The PDK used here is ASAP7 with modified .lib files: the timing, capacitance and power values were changed, while the .lef, .gds and wire RC files are unchanged. All results below are for the modified .lib, and differ from what the original PDK gives.

<file path="config.mk">
export PLATFORM = asap7
export DESIGN_NAME = aes_stream_if
export DESIGN_NICKNAME = d
export VERILOG_FILES = /design/src/rtl/aes_pkg.sv /design/src/rtl/aes_block_ser.sv /design/src/rtl/aes_stream_if.sv
export SDC_FILE = /design/constraint.sdc
export NUM_CORES = 1
export LEC_CHECK = 0
export ABC_AREA = 1
export ABC_CLOCK_PERIOD_IN_PS = 500
export BUFFER_PORTS_ARGS = -buffer_cell BUFx3_ASAP7_75t_R
export CORE_ASPECT_RATIO = 1.5
export CORE_MARGIN = 1.5
export CORE_UTILIZATION = 61
export CORNER = TC
export DETAILED_ROUTE_END_ITERATION = 8
export HOLD_SLACK_MARGIN = 6.0
export PLACE_DENSITY = 0.84
export SLEW_MARGIN = 20
export SYNTH_ARGS = -nofsm -noshare
export SYNTH_HDL_FRONTEND = slang
export SYNTH_SLANG_ARGS = --single-unit
export TC_NLDM_LIB_FILES = /design/modified/asap7sc7p5t_AO_RVT_TT_nldm_211120.lib /design/modified/asap7sc7p5t_INVBUF_RVT_TT_nldm_220122.lib /design/modified/asap7sc7p5t_OA_RVT_TT_nldm_211120.lib /design/modified/asap7sc7p5t_SIMPLE_RVT_TT_nldm_211120.lib /design/modified/asap7sc7p5t_SEQ_RVT_TT_nldm_220123.lib
</file>
<file path="constraint.sdc">
# times in ps, capacitances in fF
create_clock -name sclk -period 500 [get_ports sclk]
set_clock_uncertainty 20 [all_clocks]
set_input_delay 50 -clock sclk [delete_from_list [all_inputs] [get_ports sclk]]
set_output_delay 50 -clock sclk [all_outputs]
set_load 1 [all_outputs]
</file>
<file path="src/rtl/aes_pkg.sv">
// aes_pkg: shared types and constants for the AES byte-stream front end.
package aes_pkg;
    localparam int AES_BLK_BYTES = 16;
    typedef logic [7:0] byte_t;
    typedef byte_t block_t [AES_BLK_BYTES-1:0];
    typedef enum logic [1:0] {LOAD, ISSUE, WAIT, DRAIN} st_e;
endpackage

</file>
<file path="src/rtl/aes_block_ser.sv">
// aes_block_ser: parallel-in block to valid/ready byte stream, element 0 first, last flag on the final byte.
module aes_block_ser
    import aes_pkg::*;
(
    input  logic       sclk,
    input  logic       srst_n,
    input  logic       load,
    input  logic [7:0] blk [AES_BLK_BYTES-1:0],
    output logic [7:0] out_data,
    output logic       out_valid,
    output logic       out_last,
    input  logic       out_ready,
    output logic       done
);
    localparam int IW = $clog2(AES_BLK_BYTES);
    localparam logic [IW-1:0] IDX_PRE_LAST = IW'(AES_BLK_BYTES - 2);
    block_t        res_reg;
    logic [IW-1:0] idx;
    logic          take;
    assign take = out_valid & out_ready;
    assign done = take & out_last;
    always_ff @(posedge sclk or negedge srst_n) begin
        if (!srst_n) begin
            res_reg   <= '{default: '0};
            idx       <= '0;
            out_data  <= '0;
            out_valid <= 1'b0;
            out_last  <= 1'b0;
        end else if (load) begin
            res_reg   <= blk;
            idx       <= '0;
            out_data  <= blk[0];
            out_valid <= 1'b1;
            out_last  <= 1'b0;
        end else if (take) begin
            idx       <= idx + 1'b1;
            out_data  <= out_last ? out_data : res_reg[idx + 1'b1];
            out_valid <= !out_last;
            out_last  <= idx == IDX_PRE_LAST;
        end
    end
endmodule

</file>
<file path="src/rtl/aes_stream_if.sv">
// aes_stream_if: assembles plaintext/key bytes into blocks for aes_core, launches it,
// and streams the ciphertext back out byte by byte.
module aes_stream_if
    import aes_pkg::*;
#(
    parameter int BLK_BYTES = AES_BLK_BYTES,
    parameter int WAIT_MAX  = 31
) (
    input  logic       sclk,
    input  logic       srst_n,
    input  logic [7:0] in_data,
    input  logic       in_key,
    input  logic       in_valid,
    output logic       in_ready,
    output logic       core_en,
    output logic [7:0] core_text [BLK_BYTES-1:0],
    output logic [7:0] core_key  [BLK_BYTES-1:0],
    input  logic       core_valid,
    input  logic [7:0] core_val  [BLK_BYTES-1:0],
    output logic [7:0] out_data,
    output logic       out_valid,
    output logic       out_last,
    input  logic       out_ready,
    output logic       busy,
    output logic       key_ok,
    output logic       timeout_err
);
    localparam int KW = $clog2(BLK_BYTES);
    localparam int TW = $clog2(BLK_BYTES + 1);
    localparam int WW = $clog2(WAIT_MAX + 1);
    localparam logic [KW-1:0] KEY_LAST  = KW'(BLK_BYTES - 1);
    localparam logic [TW-1:0] TXT_LAST  = TW'(BLK_BYTES - 1);
    localparam logic [TW-1:0] TXT_FULL  = TW'(BLK_BYTES);
    localparam logic [WW-1:0] WAIT_LAST = WW'(WAIT_MAX - 1);

    st_e           state, nxt;
    logic          live;
    logic [TW-1:0] txt_cnt;
    logic [KW-1:0] key_cnt;
    logic [WW-1:0] wait_cnt;
    block_t        txt_reg, key_reg;
    logic          acc, acc_key, acc_txt, key_wrap, go, timeout, ser_load, ser_done;

    assign core_text = txt_reg;
    assign core_key  = key_reg;

    // A full text block waits for the key to be complete; meanwhile only key bytes are taken.
    always_comb begin
        in_ready = live && state == LOAD && (in_key || txt_cnt != TXT_FULL);
        acc      = in_valid && in_ready;
        acc_key  = acc && in_key;
        acc_txt  = acc && !in_key;
        key_wrap = acc_key && key_cnt == KEY_LAST;
        go       = (acc_txt && txt_cnt == TXT_LAST && key_ok && key_cnt == '0) ||
                   (key_wrap && txt_cnt == TXT_FULL);
        timeout  = state == WAIT && !core_valid && wait_cnt == WAIT_LAST;
        ser_load = state == WAIT && core_valid;
        nxt      = state == LOAD  ? (go ? ISSUE : LOAD) :
                   state == ISSUE ? WAIT :
                   state == WAIT  ? (core_valid ? DRAIN : timeout ? LOAD : WAIT) :
                                    (ser_done ? LOAD : DRAIN);
    end

    always_ff @(posedge sclk or negedge srst_n) begin
        if (!srst_n) state <= LOAD;
        else         state <= nxt;
    end

    always_ff @(posedge sclk or negedge srst_n) begin
        if (!srst_n) begin
            live        <= 1'b0;
            core_en     <= 1'b0;
            busy        <= 1'b0;
            key_ok      <= 1'b0;
            timeout_err <= 1'b0;
            txt_cnt     <= '0;
            key_cnt     <= '0;
            wait_cnt    <= '0;
            txt_reg     <= '{default: '0};
            key_reg     <= '{default: '0};
        end else begin
            live     <= 1'b1;
            core_en  <= nxt == ISSUE;
            busy     <= nxt != LOAD;
            wait_cnt <= state == WAIT ? wait_cnt + 1'b1 : '0;
            txt_cnt  <= go ? '0 : txt_cnt + TW'(acc_txt);
            if (acc_txt) txt_reg[txt_cnt[KW-1:0]] <= in_data;
            if (acc_key) begin
                key_reg[key_cnt] <= in_data;
                key_cnt          <= key_wrap ? '0 : key_cnt + 1'b1;
            end
            if (key_wrap) key_ok <= 1'b1;
            if (timeout) timeout_err <= 1'b1;
        end
    end

    aes_block_ser u_ser (
        .sclk      (sclk),
        .srst_n    (srst_n),
        .load      (ser_load),
        .blk       (core_val),
        .out_data  (out_data),
        .out_valid (out_valid),
        .out_last  (out_last),
        .out_ready (out_ready),
        .done      (ser_done)
    );
endmodule

</file>
<file path="asap7_excerpts/config.mk">
# Some lines of asap7/config.mk
# A value set with ?= is a default, which the design's own settings replace.
export DONT_USE_CELLS          = *x1p*_ASAP7* *xp*_ASAP7*
export DONT_USE_CELLS          += SDF* ICG*
export IO_PLACER_H             ?= M4
export IO_PLACER_V             ?= M5
export MIN_ROUTING_LAYER       ?= M2
export MIN_CLK_ROUTING_LAYER   ?= M4
export MAX_ROUTING_LAYER       ?= M7
</file>
<file path="asap7_excerpts/tech.lef">
# Some lines of asap7/lef/asap7_tech_1x_201209.lef
LAYER M1
  TYPE ROUTING ;
  DIRECTION VERTICAL ;
  PITCH 0.036 ;
  WIDTH 0.018 ;
END M1
LAYER M2
  TYPE ROUTING ;
  DIRECTION HORIZONTAL ;
  WIDTH 0.018 ;
  PITCH 0.045 0.036 ;
END M2
LAYER M3
  TYPE ROUTING ;
  DIRECTION VERTICAL ;
  PITCH 0.036 ;
  WIDTH 0.018 ;
END M3
LAYER M4
  TYPE ROUTING ;
  DIRECTION HORIZONTAL ;
  PITCH 0.048 ;
  WIDTH 0.024 ;
END M4
LAYER M5
  TYPE ROUTING ;
  DIRECTION VERTICAL ;
  PITCH 0.048 ;
  WIDTH 0.024 ;
END M5
LAYER M6
  TYPE ROUTING ;
  DIRECTION HORIZONTAL ;
  PITCH 0.064 ;
  WIDTH 0.032 ;
END M6
LAYER M7
  TYPE ROUTING ;
  DIRECTION VERTICAL ;
  PITCH 0.064 ;
  WIDTH 0.032 ;
  TYPE ROUTING ;
  DIRECTION VERTICAL ;
END M7
# Some lines of asap7/lef/asap7sc7p5t_28_R_1x_220121a.lef
SITE asap7sc7p5t
  CLASS CORE ;
  SIZE 0.054 BY 0.270 ;
END asap7sc7p5t
</file>
<file path="asap7_excerpts/setRC.tcl">
# Some lines of asap7/setRC.tcl
# Resistance in kohm and capacitance in fF, per um of wire. Final timing uses extracted values instead.
set_layer_rc -layer M2 -resistance 4.62311E-02 -capacitance 1.84542E-01
set_layer_rc -layer M3 -resistance 3.63251E-02 -capacitance 1.53955E-01
set_layer_rc -layer M4 -resistance 2.03083E-02 -capacitance 1.89434E-01
set_layer_rc -layer M5 -resistance 1.93005E-02 -capacitance 1.71593E-01
set_layer_rc -layer M6 -resistance 1.18619E-02 -capacitance 1.76146E-01
set_layer_rc -layer M7 -resistance 1.25311E-02 -capacitance 1.47030E-01
set_wire_rc -signal -resistance 3.23151E-02 -capacitance 1.73323E-01
set_wire_rc -clock -resistance 5.13971E-02 -capacitance 1.44549E-01
</file>
<file path="asap7_excerpts/modified/cells.lib">
/* modified .lib: these are not the original PDK's values */
/* An excerpt, not the whole library; the values are the modified ones that the flow read. It holds,
   for a selection of cell families, the type with the most total area after synthesis of run 1. It
   also covers part of the worst setup path after layout of run 1. Delay tables are given for some
   arcs of that path, cut to the rows and columns near its slews and loads. The other tables are
   samples, cut to their first index points. Units and nominal conditions, the same in each file,
   are given once. Other cells, attributes and tables are omitted. */
/* /design/modified/asap7sc7p5t_AO_RVT_TT_nldm_211120.lib (modified) */
library (asap7sc7p5t_AO_RVT_TT_nldm_211120) {
  delay_model : table_lookup;
  capacitive_load_unit (1,ff);
  leakage_power_unit : "1pW";
  time_unit : "1ps";
  voltage_unit : "1V";
  input_threshold_pct_fall : 50;
  input_threshold_pct_rise : 50;
  nom_voltage : 0.7;
  output_threshold_pct_fall : 50;
  output_threshold_pct_rise : 50;
  slew_lower_threshold_pct_fall : 10;
  slew_lower_threshold_pct_rise : 10;
  slew_upper_threshold_pct_fall : 90;
  slew_upper_threshold_pct_rise : 90;
  lu_table_template (delay_template_7x7_x1) {
    variable_1 : input_net_transition;
    variable_2 : total_output_net_capacitance;
  }
  cell (AO21x1_ASAP7_75t_R) {
    area : 0.08748;
    leakage_power () {
      value : 143.173;
    }
    pin (Y) {
      direction : output;
      function : "(A1 * A2) + (B)";
      timing () {
        related_pin : "A1";
        timing_sense : positive_unate;
        timing_type : combinational;
        cell_rise (delay_template_7x7_x1) {
          index_1 ("5, 10, 20");
          index_2 ("0.72, 1.44");
          values ( \
            "18.3431, 21.9433", \
            "19.5619, 23.1604", \
            "21.8008, 25.4031" \
          );
        }
      }
    }
    pin (A1) {
      direction : input;
      capacitance : 0.478181;
    }
    pin (A2) {
      direction : input;
      capacitance : 0.490217;
    }
    pin (B) {
      direction : input;
      capacitance : 0.490834;
    }
  }
}
/* /design/modified/asap7sc7p5t_INVBUF_RVT_TT_nldm_220122.lib (modified) */
library (asap7sc7p5t_INVBUF_RVT_TT_nldm_211120) {
  lu_table_template (delay_template_7x7_x1) {
    variable_1 : input_net_transition;
    variable_2 : total_output_net_capacitance;
  }
  cell (BUFx2_ASAP7_75t_R) {
    area : 0.0729;
    leakage_power () {
      value : 261.938;
    }
    pin (Y) {
      direction : output;
      function : "A";
      timing () {
        related_pin : "A";
        timing_sense : positive_unate;
        timing_type : combinational;
        cell_rise (delay_template_7x7_x1) {
          index_1 ("5, 10, 20");
          index_2 ("1.44, 2.88, 5.76");
          values ( \
            "10.4549, 12.5018, 16.1903", \
            "11.5523, 13.5562, 17.3123", \
            "13.5467, 15.5641, 19.2364" \
          );
        }
      }
    }
    pin (A) {
      direction : input;
      capacitance : 0.587707;
    }
  }
  cell (INVx1_ASAP7_75t_R) {
    area : 0.04374;
    leakage_power () {
      value : 83.9004;
    }
    pin (Y) {
      direction : output;
      function : "!A";
      timing () {
        related_pin : "A";
        timing_sense : negative_unate;
        timing_type : combinational;
        cell_rise (delay_template_7x7_x1) {
          index_1 ("5, 10");
          index_2 ("0.72, 1.44");
          values ( \
            "5.45665, 7.77459", \
            "6.87249, 9.17656" \
          );
        }
      }
    }
    pin (A) {
      direction : input;
      capacitance : 0.750113;
    }
  }
}
/* /design/modified/asap7sc7p5t_OA_RVT_TT_nldm_211120.lib (modified) */
library (asap7sc7p5t_OA_RVT_TT_nldm_211120) {
  lu_table_template (delay_template_7x7_x1) {
    variable_1 : input_net_transition;
    variable_2 : total_output_net_capacitance;
  }
  power_lut_template (power_template_7x7_x1) {
    variable_1 : input_transition_time;
    variable_2 : total_output_net_capacitance;
  }
  cell (OAI21x1_ASAP7_75t_R) {
    area : 0.11664;
    leakage_power () {
      value : 175.106;
    }
    pin (Y) {
      direction : output;
      function : "(!A1 * !A2) + (!B)";
      timing () {
        related_pin : "A2";
        timing_sense : negative_unate;
        timing_type : combinational;
        cell_rise (delay_template_7x7_x1) {
          index_1 ("20, 40");
          index_2 ("0.72, 1.44, 2.88");
          values ( \
            "9.06131, 11.0136, 14.6279", \
            "11.3734, 13.7036, 17.8613" \
          );
        }
      }
      internal_power () {
        related_pin : "B";
        when : "(!A1 * A2)";
        rise_power (power_template_7x7_x1) {
          index_1 ("5, 10, 20");
          index_2 ("0.72, 1.44");
          values ( \
            "0.323015, 0.326485", \
            "0.313606, 0.31989", \
            "0.309518, 0.311354" \
          );
        }
      }
    }
    pin (A1) {
      direction : input;
      capacitance : 1.04566;
    }
    pin (A2) {
      direction : input;
      capacitance : 0.895347;
    }
    pin (B) {
      direction : input;
      capacitance : 1.17565;
    }
  }
}
/* /design/modified/asap7sc7p5t_SIMPLE_RVT_TT_nldm_211120.lib (modified) */
library (asap7sc7p5t_SIMPLE_RVT_TT_nldm_211120) {
  lu_table_template (delay_template_7x7_x1) {
    variable_1 : input_net_transition;
    variable_2 : total_output_net_capacitance;
  }
  power_lut_template (power_template_7x7_x1) {
    variable_1 : input_transition_time;
    variable_2 : total_output_net_capacitance;
  }
  cell (AND3x1_ASAP7_75t_R) {
    area : 0.08748;
    leakage_power () {
      value : 105.798;
    }
    pin (Y) {
      direction : output;
      function : "(A * B * C)";
    }
    pin (A) {
      direction : input;
      capacitance : 0.743091;
    }
    pin (B) {
      direction : input;
      capacitance : 0.696799;
    }
    pin (C) {
      direction : input;
      capacitance : 0.695885;
    }
  }
  cell (AND4x2_ASAP7_75t_R) {
    area : 0.11664;
    pin (Y) {
      direction : output;
      function : "(A * B * C * D)";
      timing () {
        related_pin : "A";
        timing_sense : positive_unate;
        timing_type : combinational;
        cell_rise (delay_template_7x7_x1) {
          index_1 ("20, 40");
          index_2 ("11.52, 23.04");
          values ( \
            "44.4807, 61.57", \
            "48.6881, 65.7726" \
          );
        }
      }
    }
    pin (A) {
      direction : input;
      capacitance : 0.748569;
    }
    pin (B) {
      direction : input;
      capacitance : 0.694455;
    }
    pin (C) {
      direction : input;
      capacitance : 0.691341;
    }
    pin (D) {
      direction : input;
      capacitance : 0.712928;
    }
  }
  cell (NAND2x1_ASAP7_75t_R) {
    area : 0.08748;
    leakage_power () {
      value : 161.487;
    }
    pin (Y) {
      direction : output;
      function : "(!A) + (!B)";
    }
    pin (A) {
      direction : input;
      capacitance : 0.891165;
    }
    pin (B) {
      direction : input;
      capacitance : 0.891298;
    }
  }
  cell (NAND3x2_ASAP7_75t_R) {
    area : 0.2916;
    pin (Y) {
      direction : output;
      function : "(!A) + (!B) + (!C)";
      timing () {
        related_pin : "B";
        timing_sense : negative_unate;
        timing_type : combinational;
        cell_rise (delay_template_7x7_x1) {
          index_1 ("10, 20");
          index_2 ("1.44, 2.88");
          values ( \
            "15.076, 18.3192", \
            "18.8364, 22.1515" \
          );
        }
      }
    }
    pin (A) {
      direction : input;
      capacitance : 2.37946;
    }
    pin (B) {
      direction : input;
      capacitance : 2.32593;
    }
    pin (C) {
      direction : input;
      capacitance : 2.1462;
    }
  }
  cell (NOR2x1_ASAP7_75t_R) {
    area : 0.08748;
    leakage_power () {
      value : 151.816;
    }
    pin (Y) {
      direction : output;
      function : "(!A * !B)";
      timing () {
        related_pin : "A";
        timing_sense : negative_unate;
        timing_type : combinational;
        cell_rise (delay_template_7x7_x1) {
          index_1 ("5, 10, 20");
          index_2 ("0.72, 1.44, 2.88");
          values ( \
            "8.54645, 11.13, 16.2197", \
            "9.93105, 12.535, 17.6512", \
            "12.1294, 15.0269, 20.1705" \
          );
        }
      }
      internal_power () {
        related_pin : "B";
        rise_power (power_template_7x7_x1) {
          index_1 ("5, 10, 20");
          index_2 ("0.72, 1.44");
          values ( \
            "0.214396, 0.218598", \
            "0.207599, 0.214064", \
            "0.202932, 0.206377" \
          );
        }
      }
    }
    pin (A) {
      direction : input;
      capacitance : 0.971319;
    }
    pin (B) {
      direction : input;
      capacitance : 0.986665;
    }
  }
  cell (OR2x2_ASAP7_75t_R) {
    area : 0.08748;
    leakage_power () {
      value : 199.747;
    }
    pin (Y) {
      direction : output;
      function : "(A) + (B)";
      timing () {
        related_pin : "B";
        timing_sense : positive_unate;
        timing_type : combinational;
        cell_fall (delay_template_7x7_x1) {
          index_1 ("40, 80, 160");
          index_2 ("2.88, 5.76, 11.52");
          values ( \
            "38.2116, 44.1689, 54.6416", \
            "47.0974, 53.2429, 63.9192", \
            "59.3191, 65.7545, 76.5849" \
          );
        }
      }
    }
    pin (A) {
      direction : input;
      capacitance : 0.628329;
    }
    pin (B) {
      direction : input;
      capacitance : 0.645747;
    }
  }
  cell (TIEHIx1_ASAP7_75t_R) {
    area : 0.04374;
    leakage_power () {
      value : 0.973285;
    }
    pin (H) {
      direction : output;
      function : "1";
    }
  }
  cell (XOR2x2_ASAP7_75t_R) {
    area : 0.16038;
    leakage_power () {
      value : 425.945;
    }
    pin (Y) {
      direction : output;
      function : "(A * !B) + (!A * B)";
      timing () {
        related_pin : "A";
        timing_sense : positive_unate;
        timing_type : combinational;
        when : "!B";
        cell_rise (delay_template_7x7_x1) {
          index_1 ("5, 10, 20");
          index_2 ("1.44, 2.88");
          values ( \
            "16.3501, 19.123", \
            "17.2063, 19.9773", \
            "18.7939, 21.552" \
          );
        }
      }
    }
    pin (A) {
      direction : input;
      capacitance : 0.865587;
    }
    pin (B) {
      direction : input;
      capacitance : 0.913709;
    }
  }
}
/* /design/modified/asap7sc7p5t_SEQ_RVT_TT_nldm_220123.lib (modified) */
library (asap7sc7p5t_SEQ_RVT_TT_nldm_220123) {
  lu_table_template (delay_template_7x7) {
    variable_1 : input_net_transition;
    variable_2 : total_output_net_capacitance;
  }
  power_lut_template (passive_power_template_7x1) {
    variable_1 : input_transition_time;
  }
  cell (DFFASRHQNx1_ASAP7_75t_R) {
    area : 0.37908;
    leakage_power () {
      value : 403.977;
    }
    pin (QN) {
      direction : output;
      function : "IQN";
      timing () {
        related_pin : "CLK";
        timing_sense : non_unate;
        timing_type : rising_edge;
        cell_fall (delay_template_7x7) {
          index_1 ("5, 10, 20");
          index_2 ("5.76, 11.52");
          values ( \
            "61.2904, 77.7176", \
            "62.6046, 79.0354", \
            "65.1607, 81.5928" \
          );
        }
      }
    }
    pin (CLK) {
      direction : input;
      capacitance : 0.45827;
      internal_power () {
        when : "(!D * !RESETN * !SETN * !QN)";
        rise_power (passive_power_template_7x1) {
          index_1 ("5, 10");
          values ( \
            "0.272354, 0.26939" \
          );
        }
      }
    }
    pin (D) {
      direction : input;
      capacitance : 0.556062;
    }
    pin (RESETN) {
      direction : input;
      capacitance : 0.732392;
    }
    pin (SETN) {
      direction : input;
      capacitance : 1.06866;
    }
    ff (IQN,IQNN) {
      clear : "!SETN";
      clocked_on : "CLK";
      next_state : "!D";
      preset : "!RESETN";
    }
  }
}
</file>
Results with the modified .lib:
# The excerpt's cells in the synthesized netlist of run 1
[synth_cells_by_type] lib_cell="DFFASRHQNx1" count=419 area_um2=158.835
[synth_cells_by_type] lib_cell="OAI21x1" count=501 area_um2=58.437
[synth_cells_by_type] lib_cell="NOR2x1" count=163 area_um2=14.259
[synth_cells_by_type] lib_cell="INVx1" count=323 area_um2=14.128
[synth_cells_by_type] lib_cell="AO21x1" count=140 area_um2=12.247
[synth_cells_by_type] lib_cell="BUFx2" count=93 area_um2=6.780
[synth_cells_by_type] lib_cell="NAND2x1" count=67 area_um2=5.861
[synth_cells_by_type] lib_cell="NAND3x2" count=16 area_um2=4.666
[synth_cells_by_type] lib_cell="AND3x1" count=22 area_um2=1.925
[synth_cells_by_type] lib_cell="XOR2x2" count=6 area_um2=0.962
[synth_cells_by_type] lib_cell="OR2x2" count=4 area_um2=0.350
[synth_cells_by_type] lib_cell="AND4x2" count=1 area_um2=0.117
[synth_cells_by_type] lib_cell="TIEHIx1" count=1 area_um2=0.044
[synth_cells_by_type] lib_cell="other types (22)" count=190 area_um2=23.386
[synth_cells_by_type] lib_cell="all cells" count=1946 area_um2=301.996

# Cell delays on the worst setup path of the routed design of run 1
# Extracted parasitics: loads include the wires, and delays are computed at the effective capacitance, not at the whole load.
[layout_path_start] kind="register to register" launch_clk_at_ps=55.5
[layout_arcs] lib_cell="DFFASRHQNx1" arc="CLK->QN" edge_in_out="rise->fall" input_wire_delay_ps=0.0 input_transition_ps=14.2 fanout=8 output_load_fF=8.15 arc_delay_ps=70.2
[layout_arcs] lib_cell="AND2x4" arc="B->Y" edge_in_out="fall->fall" input_wire_delay_ps=0.5 input_transition_ps=56.9 fanout=4 output_load_fF=6.56 arc_delay_ps=26.8
[layout_arcs] lib_cell="NAND3x2" arc="B->Y" edge_in_out="fall->rise" input_wire_delay_ps=0.6 input_transition_ps=13.0 fanout=2 output_load_fF=1.53 arc_delay_ps=16.4
[layout_arcs] lib_cell="AND4x2" arc="A->Y" edge_in_out="rise->rise" input_wire_delay_ps=0.1 input_transition_ps=24.6 fanout=13 output_load_fF=15.51 arc_delay_ps=50.2
[layout_arcs] lib_cell="NAND2x2" arc="B->Y" edge_in_out="rise->fall" input_wire_delay_ps=1.6 input_transition_ps=59.1 fanout=27 output_load_fF=27.95 arc_delay_ps=58.8
[layout_arcs] lib_cell="OR2x2" arc="B->Y" edge_in_out="fall->fall" input_wire_delay_ps=13.2 input_transition_ps=118.3 fanout=8 output_load_fF=8.01 arc_delay_ps=63.2
[layout_arcs] lib_cell="OAI21x1" arc="A2->Y" edge_in_out="fall->rise" input_wire_delay_ps=0.4 input_transition_ps=38.1 fanout=1 output_load_fF=0.60 arc_delay_ps=10.8
[layout_path_end] arrival_time_ps=368.4 required_time_ps=518.4 slack_ps=150.0

Results with the modified .lib:
==> metrics.md, run 1 <==
| Metric | Value |
|---|---|
| Global-route wire length before repair | `12100 microns` |
| Worst Path Required | `518 ps` |
| Sequential share of power | `44.6%` |
| Synth top cells by count | `OAI21x1 (501), DFFASRHQNx1 (419), INVx1 (323), NOR2x1 (163), AO21x1 (140)` |
| Vias in the first global route | `20700` |
| GR Overflow Total | `0` |
| Worst EP arrival | `368 ps` |
| DRC | `0` |
| GP Congestion | `0.602` |
| Die area | `640 sq um` |
| Largest family of logic cells by synthesized area | `compound AO/OA/AOI/OAI gates` |
| Via density per instance | `7.21` |
| Design Area, Final | `381 sq um` |
| Worst setup path category | `register to register` |
| Final hold viol count | `0` |
| Min cycle time layout | `350 ps` |
| MaxCap Viol Count | `0` |
| Clock power frac | `46.1%` |
| DP HPWL | `5490 microns` |
| TritonRoute pass-1 iters | `4` |
| R2R setup slack | `150 ps` |
| Synth area leader | `DFFASRHQNx1` |
| Initial Util | `61.6%` |
| Ys async rst share | `100%` |
| Min-delay worst type | `primary input to register` |
| Core area | `490 sq um` |
| Largest net degree at the start of global routing | `162` |
| Critical Path Fanout Max | `27` |
| Clk slew on worst S/H paths | `15 ps` |
| Static Leak | `511 nW` |
| FF+latch count, synth | `419` |
| Placed cell area | `354 sq um` |
| Fin crit share | `70.0%` |
| Simple-Gate Fraction of Synth Area | `10.9%` |
| Final slew viol count | `0` |
| Slowest CP cell | `DFFASRHQNx1` |
| Clock Sink Count | `419` |
| Compound-Gate Fraction of Synth Area | `27.6%` |
| RSZ-0062 raised after global routing | `no` |
| IO Count | `413` |
| Final core occ | `77.8%` |
| Actual slew at the worst max-slew pin | `229 ps` |
| Xor/xnor cell area share of the yosys netlist | `0.319%` |
| Critical Path, Cell by Cell | `AND2x4 -> NAND3x2 -> AND4x2 -> NAND2x2 -> OR2x2 -> OAI21x1` |
| Top-count cell post-synth | `OAI21x1` |
| Layout cell share with drive strength beyond 1 | `29.2%` |
| Num CTS Buffers | `20` |
| Synthesized area per cell | `0.155 sq um` |
| Startpoint types | `register` |
| Top_reg_cell synth | `DFFASRHQNx1` |
| Nets | `3099` |
| Post-CTS Setup Repair Bufs | `0` |
| Rel. slew slack | `28.4%` |
| H-tree depth | `1` |
| Clock latency on the worst-skew pair | `57 ps` |
| Initial DRC count | `602` |
| Slowest stage delay, CP | `70 ps` |
| Antenna viol nets, final | `0` |
| Yosys top cell area share | `52.6%` |
| Aggregate routed wire length | `8060 microns` |
| Root buffer cell | `BUFx8` |
| Antenna cell count | `0` |
| Synth top area cells | `DFFASRHQNx1 (53%), OAI21x1 (19%), NOR2x1 (4.7%)` |
| Pwr dens | `3860 nW/um^2` |
| Net Sw Frac | `28.2%` |
| Total track usage | `14.6%` |
| Delay-heaviest family, CP | `simple AND/OR/NAND/NOR gates` |
| Number of port buffers | `412` |
| WL/cell | `2.54 microns` |
| Yosys cell types | `35` |
| Area grow syn2layout | `26.2%` |
| Maximum vdd drop | `3.46 mV` |
| Internal | `1.06 mW` |
| Max frequency | `2860 MHz` |
| Outcome | `finished, final reports clean` |
| Detailed-route via count | `22800` |
| Switching power | `414 uW` |
| Rows | `100` |
| Fin Setup TNS | `0 ps` |
| Hold buffers post-CTS | `245` |
| Synth warnings | `1` |
| Longest Clk Path Bufs | `3` |
| Finish-stage setup viols | `0` |
| Critical path endpoint category | `register` |
| Adder-Cell Fraction of Synth Area | `0%` |
| Die height | `30.3 microns` |
| Sequential element share of the synthesized area | `52.6%` |
| Combinational power share | `9.3%` |
| Die width | `21.2 microns` |
| Cell Area, Synth | `302 sq um` |
| Synthesized instance count | `1946` |
| CTS tree | `built` |
| Worst path buffer plus inverter count | `0` |
[worst min-delay path, stage by stage]
cell    delay, ps
BUFx2           9
BUFx3          11
AO21x1         22
[layer usage]
layer / track usage, % / up-vias / part of all wire [%] / routed length [microns]
M7: 0 / - / 0 / 0
M6: 0 / 0 / 0.062 / 5
M5: 2.16 / 6 / 2.3 / 182
M4: 5.91 / 228 / 17 / 1400
M3: 31.5 / 2251 / 53 / 4240
M2: 31.9 / 12500 / 28 / 2230
M1: - / 7851 / - / -
[power groups by stage]
stage	sequential, mW	combinational [mW]	clock [mW]
after global placement	0.670	0.0930	0
after floorplan	0.670	0.0395	0
final	0.656	0.137	0.678
after global routing	0.656	0.143	0.704
after CTS	0.658	0.130	0.677
after detailed placement	0.670	0.0929	0
[kinds of logic after synthesis]
kind of cell	after synthesis
AOI/OAI and AO/OA	741
buffers and inverters	459
DFF	419
other	1
and+or+nand+nor	320
xor gates and xnor gates	6
[per-stage QoR]
step                      instances  worst slack (ps)  power [mW]  hold slack (ps)
after floorplan                2365               257       0.710             13.9
after global placement         2876               164       0.763             20.2
after detailed placement       2876               154       0.763             20.7
after CTS                      3155               156        1.47             6.20
after global routing           3169               143        1.50             6.42
final                          3169               150        1.47             6.81
[final cells by class]
class	instances	area, sq um
Clock buffer	29	7.35
Clock inverter	5	0.379
Fill cell	2129	109
Inverter	332	14.7
Multi-Input combinational cell	1067	117
Sequential cell	419	159
Tap cell	200	5.83
Tie cell	420	18.4
Timing Repair Buffer	697	58.3
[cells in the final DEF (no fill, tap or decap), types with 3 or more instances in the layout]
cell type | netlist | layout
OAI21x1 | 501 | 501
BUFx16f | 0 | 18
NAND2x1 | 67 | 67
BUFx6f | 15 | 7
OA22x2 | 32 | 32
BUFx2 | 93 | 259
AND2x4 | 5 | 5
AO21x1 | 140 | 140
NAND2x2 | 11 | 11
AND2x2 | 15 | 15
OR2x2 | 4 | 4
NOR2x1 | 163 | 163
AND4x1 | 5 | 5
AO22x1 | 25 | 25
BUFx10 | 0 | 4
NAND3x2 | 16 | 16
INVx3 | 0 | 4
BUFx3 | 13 | 431
OAI22x1 | 7 | 7
AND3x4 | 3 | 3
AO32x1 | 3 | 3
DFFASRHQNx1 | 419 | 419
TIEHIx1 | 1 | 420
OA21x2 | 29 | 29
INVx1 | 323 | 323
AND3x1 | 22 | 22
INVx2 | 9 | 9
XOR2x2 | 6 | 6
BUFx8 | 0 | 6
[final timing paths]
path | endpoint | start | cells past startpoint
worst max-delay path | core_text[39] | txt_cnt[1] | 6
worst max register to register | core_text[39] | txt_cnt[1] | 6
worst min register to register | u_ser.res_reg[3] | u_ser.res_reg[3] | 1
min in group asynchronous | u_ser.res_reg[24] | srst_n | 5
worst min-delay path | u_ser.res_reg[1] | core_val[1] | 3
max in group asynchronous | u_ser.res_reg[31] | srst_n | 5
(Power assumes the default switching activity.)
==> run 2, diff against run 1 <==
--- a/config.mk
+++ b/config.mk
@@ -6,15 +6,15 @@
 export NUM_CORES = 1
 export LEC_CHECK = 0
 export ABC_AREA = 1
-export ABC_CLOCK_PERIOD_IN_PS = 500
+export ABC_CLOCK_PERIOD_IN_PS = 313
 export BUFFER_PORTS_ARGS = -buffer_cell BUFx3_ASAP7_75t_R
 export CORE_ASPECT_RATIO = 1.5
 export CORE_MARGIN = 1.5
-export CORE_UTILIZATION = 61
+export CORE_UTILIZATION = 52
 export CORNER = TC
 export DETAILED_ROUTE_END_ITERATION = 8
 export HOLD_SLACK_MARGIN = 6.0
-export PLACE_DENSITY = 0.84
+export PLACE_DENSITY = 0.76
 export SLEW_MARGIN = 20
 export SYNTH_ARGS = -nofsm -noshare
 export SYNTH_HDL_FRONTEND = slang
==> constraint.sdc (replaced) <==
# times in ps, capacitances in fF
create_clock -name sclk -period 313 [get_ports sclk]
set_clock_uncertainty 20 [all_clocks]
set_input_delay 31.3 -clock sclk [delete_from_list [all_inputs] [get_ports sclk]]
set_output_delay 31.3 -clock sclk [all_outputs]
set_load 1 [all_outputs]
Results with the modified .lib:
==> run 2 against run 1 <==
Against the previous run: die area is 15% higher; sequential power is 60% higher; count of clock-buffer cells in the layout is 2 higher; sequential share of layout area is 2.6 points lower; final cell count is 11% higher; critical path depth stayed put; worst setup slack worse by 130 ps; utilization is 6.9 points lower; register-to-register slack worse by 130 ps; fmax is 21% higher; total power is 66% higher.
==> metrics.md, run 2 (same netlist as run 1, synthesis figures left out) <==
| Metric | Value |
|---|---|
| Fillers | `2515` |
| CP Depth | `6` |
| R2r worst-path depth | `6` |
| Aggregate routed wire length | `8940 microns` |
| RSZ-0062 raised after global routing | `no` |
| Commonest non-fill, non-tap cell in the layout | `BUFx2` |
| Finish-stage setup viols | `0` |
| Actual slew at the worst max-slew pin | `189 ps` |
| Clock latency on the worst-skew pair | `59 ps` |
| Fin crit share | `92.3%` |
| Number of port buffers | `412` |
| TritonRoute pass-1 iters | `4` |
| Worst EP arrival | `319 ps` |
| IO Count | `413` |
| Root buffer cell | `BUFx8` |
| R2R setup slack | `24 ps` |
| Slowest CP cell | `DFFASRHQNx1` |
| Rows | `108` |
| Clk slew on worst S/H paths | `14 ps` |
| Post-Place Setup Slack | `33.9 ps` |
| GP Congestion | `0.601` |
| Delay-heaviest family, CP | `simple AND/OR/NAND/NOR gates` |
| DP HPWL | `5960 microns` |
| Final slew viol count | `0` |
| Initial DRC count | `604` |
| Critical Path, Cell by Cell | `INVx1 -> AND3x1 -> BUFx10 -> NOR2x1 -> AO21x1 -> BUFx2` |
| Reg2reg start | `state[1]` |
| Core area | `573 sq um` |
| Min-delay worst type | `primary input to asynchronous set/reset pin` |
| Initial Util | `52.7%` |
| Total power draw | `2.45 mW` |
| H-tree depth | `1` |
| Maximum vdd drop | `4.87 mV` |
| Slowest stage delay, CP | `54 ps` |
| Vias in the first global route | `22700` |
| Post-CTS Setup Repair Bufs | `0` |
| Die area | `737 sq um` |
| Pwr dens | `6020 nW/um^2` |
| DRC | `0` |
| Global-route wire length before repair | `13400 microns` |
| Total track usage | `14.3%` |
| Startpoint types | `register` |
| Antenna viol nets, final | `0` |
| Min cycle time layout | `289 ps` |
| Worst path buffer plus inverter count | `3` |
| Via density per instance | `7.05` |
| GR Overflow Total | `0` |
| Layout cell share with drive strength beyond 1 | `36.2%` |
| Fin Setup TNS | `0 ps` |
| Static Leak | `580 nW` |
| CTS tree | `built` |
| MaxCap Viol Count | `0` |
| WL/cell | `2.55 microns` |
| Critical Path Fanout Max | `91` |
| Clock Sink Count | `419` |
| Final hold viol count | `0` |
| Outcome | `finished, final reports clean` |
| Detailed-route via count | `24800` |
| Internal | `1.76 mW` |
| Commonest non-fill, non-tap cells in the layout | `BUFx2 (543), OAI21x1 (501), BUFx3 (473)` |
| Antenna cell count | `0` |
| Max frequency | `3460 MHz` |
| Die width | `22.7 microns` |
| Sequential share of power | `42.9%` |
| Rel. slew slack | `41.0%` |
| Num CTS Buffers | `21` |
| Area grow syn2layout | `34.6%` |
| Die height | `32.5 microns` |
| Switching power | `689 uW` |
| Largest net degree at the start of global routing | `92` |
| Fin worst setup slack | `24.2 ps` |
| End of the worst register-to-register path | `u_ser.res_reg[124]` |
| Worst setup path category | `register to register` |
| Nets | `3425` |
| Combinational power share | `10.7%` |
| Clock power frac | `46.5%` |
| Critical path endpoint category | `register` |
| Worst Path Required | `344 ps` |
| Net Sw Frac | `28.2%` |
| Longest Clk Path Bufs | `3` |
## run 2: area by class of cell
cell class	instances	area [sq um]	area share [%]
Clock inverter	4	0.612	0.151
Tap cell	216	6.30	1.55
Tie cell	420	18.4	4.52
Multi-Input combinational cell	1067	117	28.9
Sequential cell	419	159	39.1
Timing Repair Buffer	1022	82.3	20.3
Clock buffer	31	7.86	1.93
Inverter	332	14.7	3.61
## run 2: power by group through the flow
| stage | clock network (mW) | logic (mW) | registers (mW) |
|---|---|---|---|
| floorplan | 0 | 0.0629 | 1.07 |
| global placement | 0 | 0.155 | 1.07 |
| detailed placement | 0 | 0.155 | 1.07 |
| CTS | 1.14 | 0.251 | 1.05 |
| global route | 1.18 | 0.272 | 1.05 |
| finish | 1.14 | 0.261 | 1.05 |
## run 2: per-stage QoR
step / std cells / cell area [sq um] / utilization [%] / hold slack [ps]
after detailed placement: 2935 / 358 / 62.5 / 9.14
after global routing: 3511 / 406 / 70.9 / 6.26
after floorplan: 2365 / 320 / - / -4.78
final: 3511 / 406 / 70.9 / 6.39
after global placement: 2935 / 358 / 62.5 / 9.80
after CTS: 3509 / 406 / 70.8 / 6.17
## run 2: worst register-to-register path: stages (launching register included)
cell and delay, ps:
DFFASRHQNx1 54, INVx1 22, AND3x1 39, BUFx10 25, NOR2x1 80, AO21x1 31
BUFx2 13
## run 2: how the worst max path moves through the flow
stage	endpoint	start	slack, ps
4_1_cts	core_text[65]	txt_cnt[2]	33
3_3_place_gp	core_text[31]	txt_cnt[2]	38
2_1_floorplan	core_key[100]	txt_cnt[2]	70
3_5_place_dp	core_text[65]	txt_cnt[2]	34
5_1_grt	core_text[24]	txt_cnt[0]	20
6_report	u_ser.res_reg[124]	state[1]	24
## run 2: timing repair
action                                 4_1_cts  5_1_grt
resized for setup                            0        0
endpoints found under the hold margin      298        1
hold buffers                               539        1
## run 2: per-layer routing
layer | wire length [microns] | GRT usage (%) | vias to the layer above
M2 | 2620 | 31.0 | 13500
M5 | 244 | 2.35 | 6
M1 | - | - | 8502
M3 | 4620 | 30.9 | 2456
M6 | 3 | 0 | 0
M4 | 1450 | 5.42 | 260
M7 | 0 | 0 | -
==> run 3, diff against run 2 <==
--- a/config.mk
+++ b/config.mk
@@ -14,7 +14,7 @@
 export CORNER = TC
 export DETAILED_ROUTE_END_ITERATION = 8
 export HOLD_SLACK_MARGIN = 6.0
-export PLACE_DENSITY = 0.76
+export PLACE_DENSITY = 0.79
 export SLEW_MARGIN = 20
 export SYNTH_ARGS = -nofsm -noshare
 export SYNTH_HDL_FRONTEND = slang
Results with the modified .lib:
==> run 3 against run 2 <==
Against the previous run: the run now ends with setup timing unresolved; largest cell class unchanged; die area unchanged; critical endpoint is now u_ser.res_reg[14]; fmax shrank 18%; count of clock-buffer cells in the layout shrank 1; non-clock buffer count decreased by 16; global-route usage grew 0.15 points.
==> metrics.md, run 3 (same netlist as run 1, synthesis figures left out) <==
| Metric | Value |
|---|---|
| Outcome | `finished, violations left` |
| Failing checks | `setup timing` |
| Actual slew at the worst max-slew pin | `314 ps` |
| Register area | `159 sq um` |
| Initial Util | `52.7%` |
| Die area | `737 sq um` |
| Critical path endpoint category | `register` |
| Longest Clk Path Bufs | `3` |
| R2R setup slack | `-38 ps` |
| GR Overflow Total | `0` |
| Number of port buffers | `412` |
| Antenna cell count | `0` |
| Die height | `32.5 microns` |
| WL/cell | `2.60 microns` |
| Post-CTS Setup Repair Bufs | `0` |
| Post-Place Setup Slack | `29.6 ps` |
| Fin Setup TNS | `-812 ps` |
| Final hold viol count | `0` |
| Global-route wire length before repair | `13500 microns` |
| DRC | `0` |
| Rows | `108` |
| Fin worst setup slack | `-38.2 ps` |
| Commonest non-fill, non-tap cell in the layout | `BUFx2` |
| Pwr dens | `6100 nW/um^2` |
| Antenna viol nets, final | `0` |
| Worst Path Required | `346 ps` |
| Slowest CP cell | `DFFASRHQNx1` |
| Delay-heaviest family, CP | `buffers and inverters` |
| Total power draw | `2.47 mW` |
| Largest net degree at the start of global routing | `113` |
| Via density per instance | `7.08` |
| Detailed-route via count | `24700` |
| Fin crit share | `112%` |
| Maximum vdd drop | `4.79 mV` |
| Startpoint types | `register` |
| Rel. slew slack | `1.79%` |
| Worst EP arrival | `384 ps` |
| Aggregate routed wire length | `9080 microns` |
| Area of the multi-input gates | `117 sq um` |
| DP HPWL | `5770 microns` |
| Initial DRC count | `533` |
| Final slew viol count | `0` |
| Num CTS Buffers | `20` |
| Clock latency on the worst-skew pair | `60 ps` |
| Worst path buffer plus inverter count | `4` |
| GP Congestion | `0.593` |
| CTS tree | `built` |
| Clk slew on worst S/H paths | `17 ps` |
| Final core occ | `70.7%` |
| Core area | `573 sq um` |
| IO Count | `413` |
| MaxCap Viol Count | `0` |
| Nets | `3408` |
| Die width | `22.7 microns` |
| Vias in the first global route | `22700` |
| Min cycle time layout | `351 ps` |
| Worst setup path category | `register to register` |
| H-tree depth | `1` |
| Fillers | `2458` |
| Finish-stage setup viols | `36` |
| TritonRoute pass-1 iters | `4` |
| Layout cell share with drive strength beyond 1 | `35.9%` |
| Area grow syn2layout | `34.2%` |
| Slowest stage delay, CP | `56 ps` |
| Min-delay worst type | `primary input to asynchronous set/reset pin` |
| Static Leak | `578 nW` |
| Critical Path Fanout Max | `112` |
| Critical Path, Cell by Cell | `INVx1 -> AND3x1 -> BUFx6f -> BUFx10 -> NOR2x1 -> AO21x1 -> BUFx2` |
| Commonest non-fill, non-tap cells in the layout | `BUFx2 (539), OAI21x1 (501), BUFx3 (455)` |
| Root buffer cell | `BUFx8` |
| Max frequency | `2850 MHz` |
| Total track usage | `14.4%` |
| Clock Sink Count | `419` |
[run 3: power breakdown]
group          switching [mW]  internal [mW]
logic                   0.143          0.115
clock network           0.551          0.614
registers           0.0000601           1.05
total                   0.695           1.78
[run 3: worst min-delay path, stage by stage]
cell,delay [ps]
BUFx2,8
BUFx2,9
BUFx2,9
BUFx2,10
BUFx6f,10
BUFx6f,21
[run 3: path summary, 6_finish.rpt]
kind                                   from                 to  cells after the start
max in group asynchronous            srst_n       core_key[18]                      7
min in group sclk                in_data[3]      core_text[75]                      4
hold reg to reg            u_ser.res_reg[3]   u_ser.res_reg[3]                      1
setup / recovery                   state[1]  u_ser.res_reg[14]                      7
hold / removal                       srst_n      core_text[20]                      6
setup reg to reg                   state[1]  u_ser.res_reg[14]                      7
[run 3: layout make-up]
cell class                 instances  area share [%]
clock inverter                     6           0.119
tap                              216            1.55
tie                              420            4.53
clock buffer                      30            1.99
timing repair buffer            1006            20.0
sequential                       419            39.2
multi-input combinational       1067            29.0
inverter                         332            3.62
[run 3: repair_timing]
action / in CTS / in global routing
hold buffers: 530 / 9
hold endpoints to repair: 567 / 10
gates resized for setup: 0 / 1
setup endpoints to repair: 0 / 4
[run 3: stage by stage]
stage	cells	hold slack, ps	area, sq um
after global placement	2921	11.8	357
after global routing	3496	5.91	405
after floorplan	2365	-4.78	320
after detailed placement	2921	11.1	357
final	3496	4.05	405
after CTS	3487	6.15	404
[run 3: metal layers]
layer | routed length (microns) | up-vias | track usage (%) | share of wire [%]
M1 | - | 8471 | - | -
M2 | 2510 | 13300 | 30.7 | 28
M3 | 4670 | 2594 | 31.0 | 51
M4 | 1570 | 315 | 5.70 | 17
M5 | 322 | 10 | 3.11 | 3.5
M6 | 5 | 0 | 0 | 0.055
M7 | 0 | - | 0 | 0
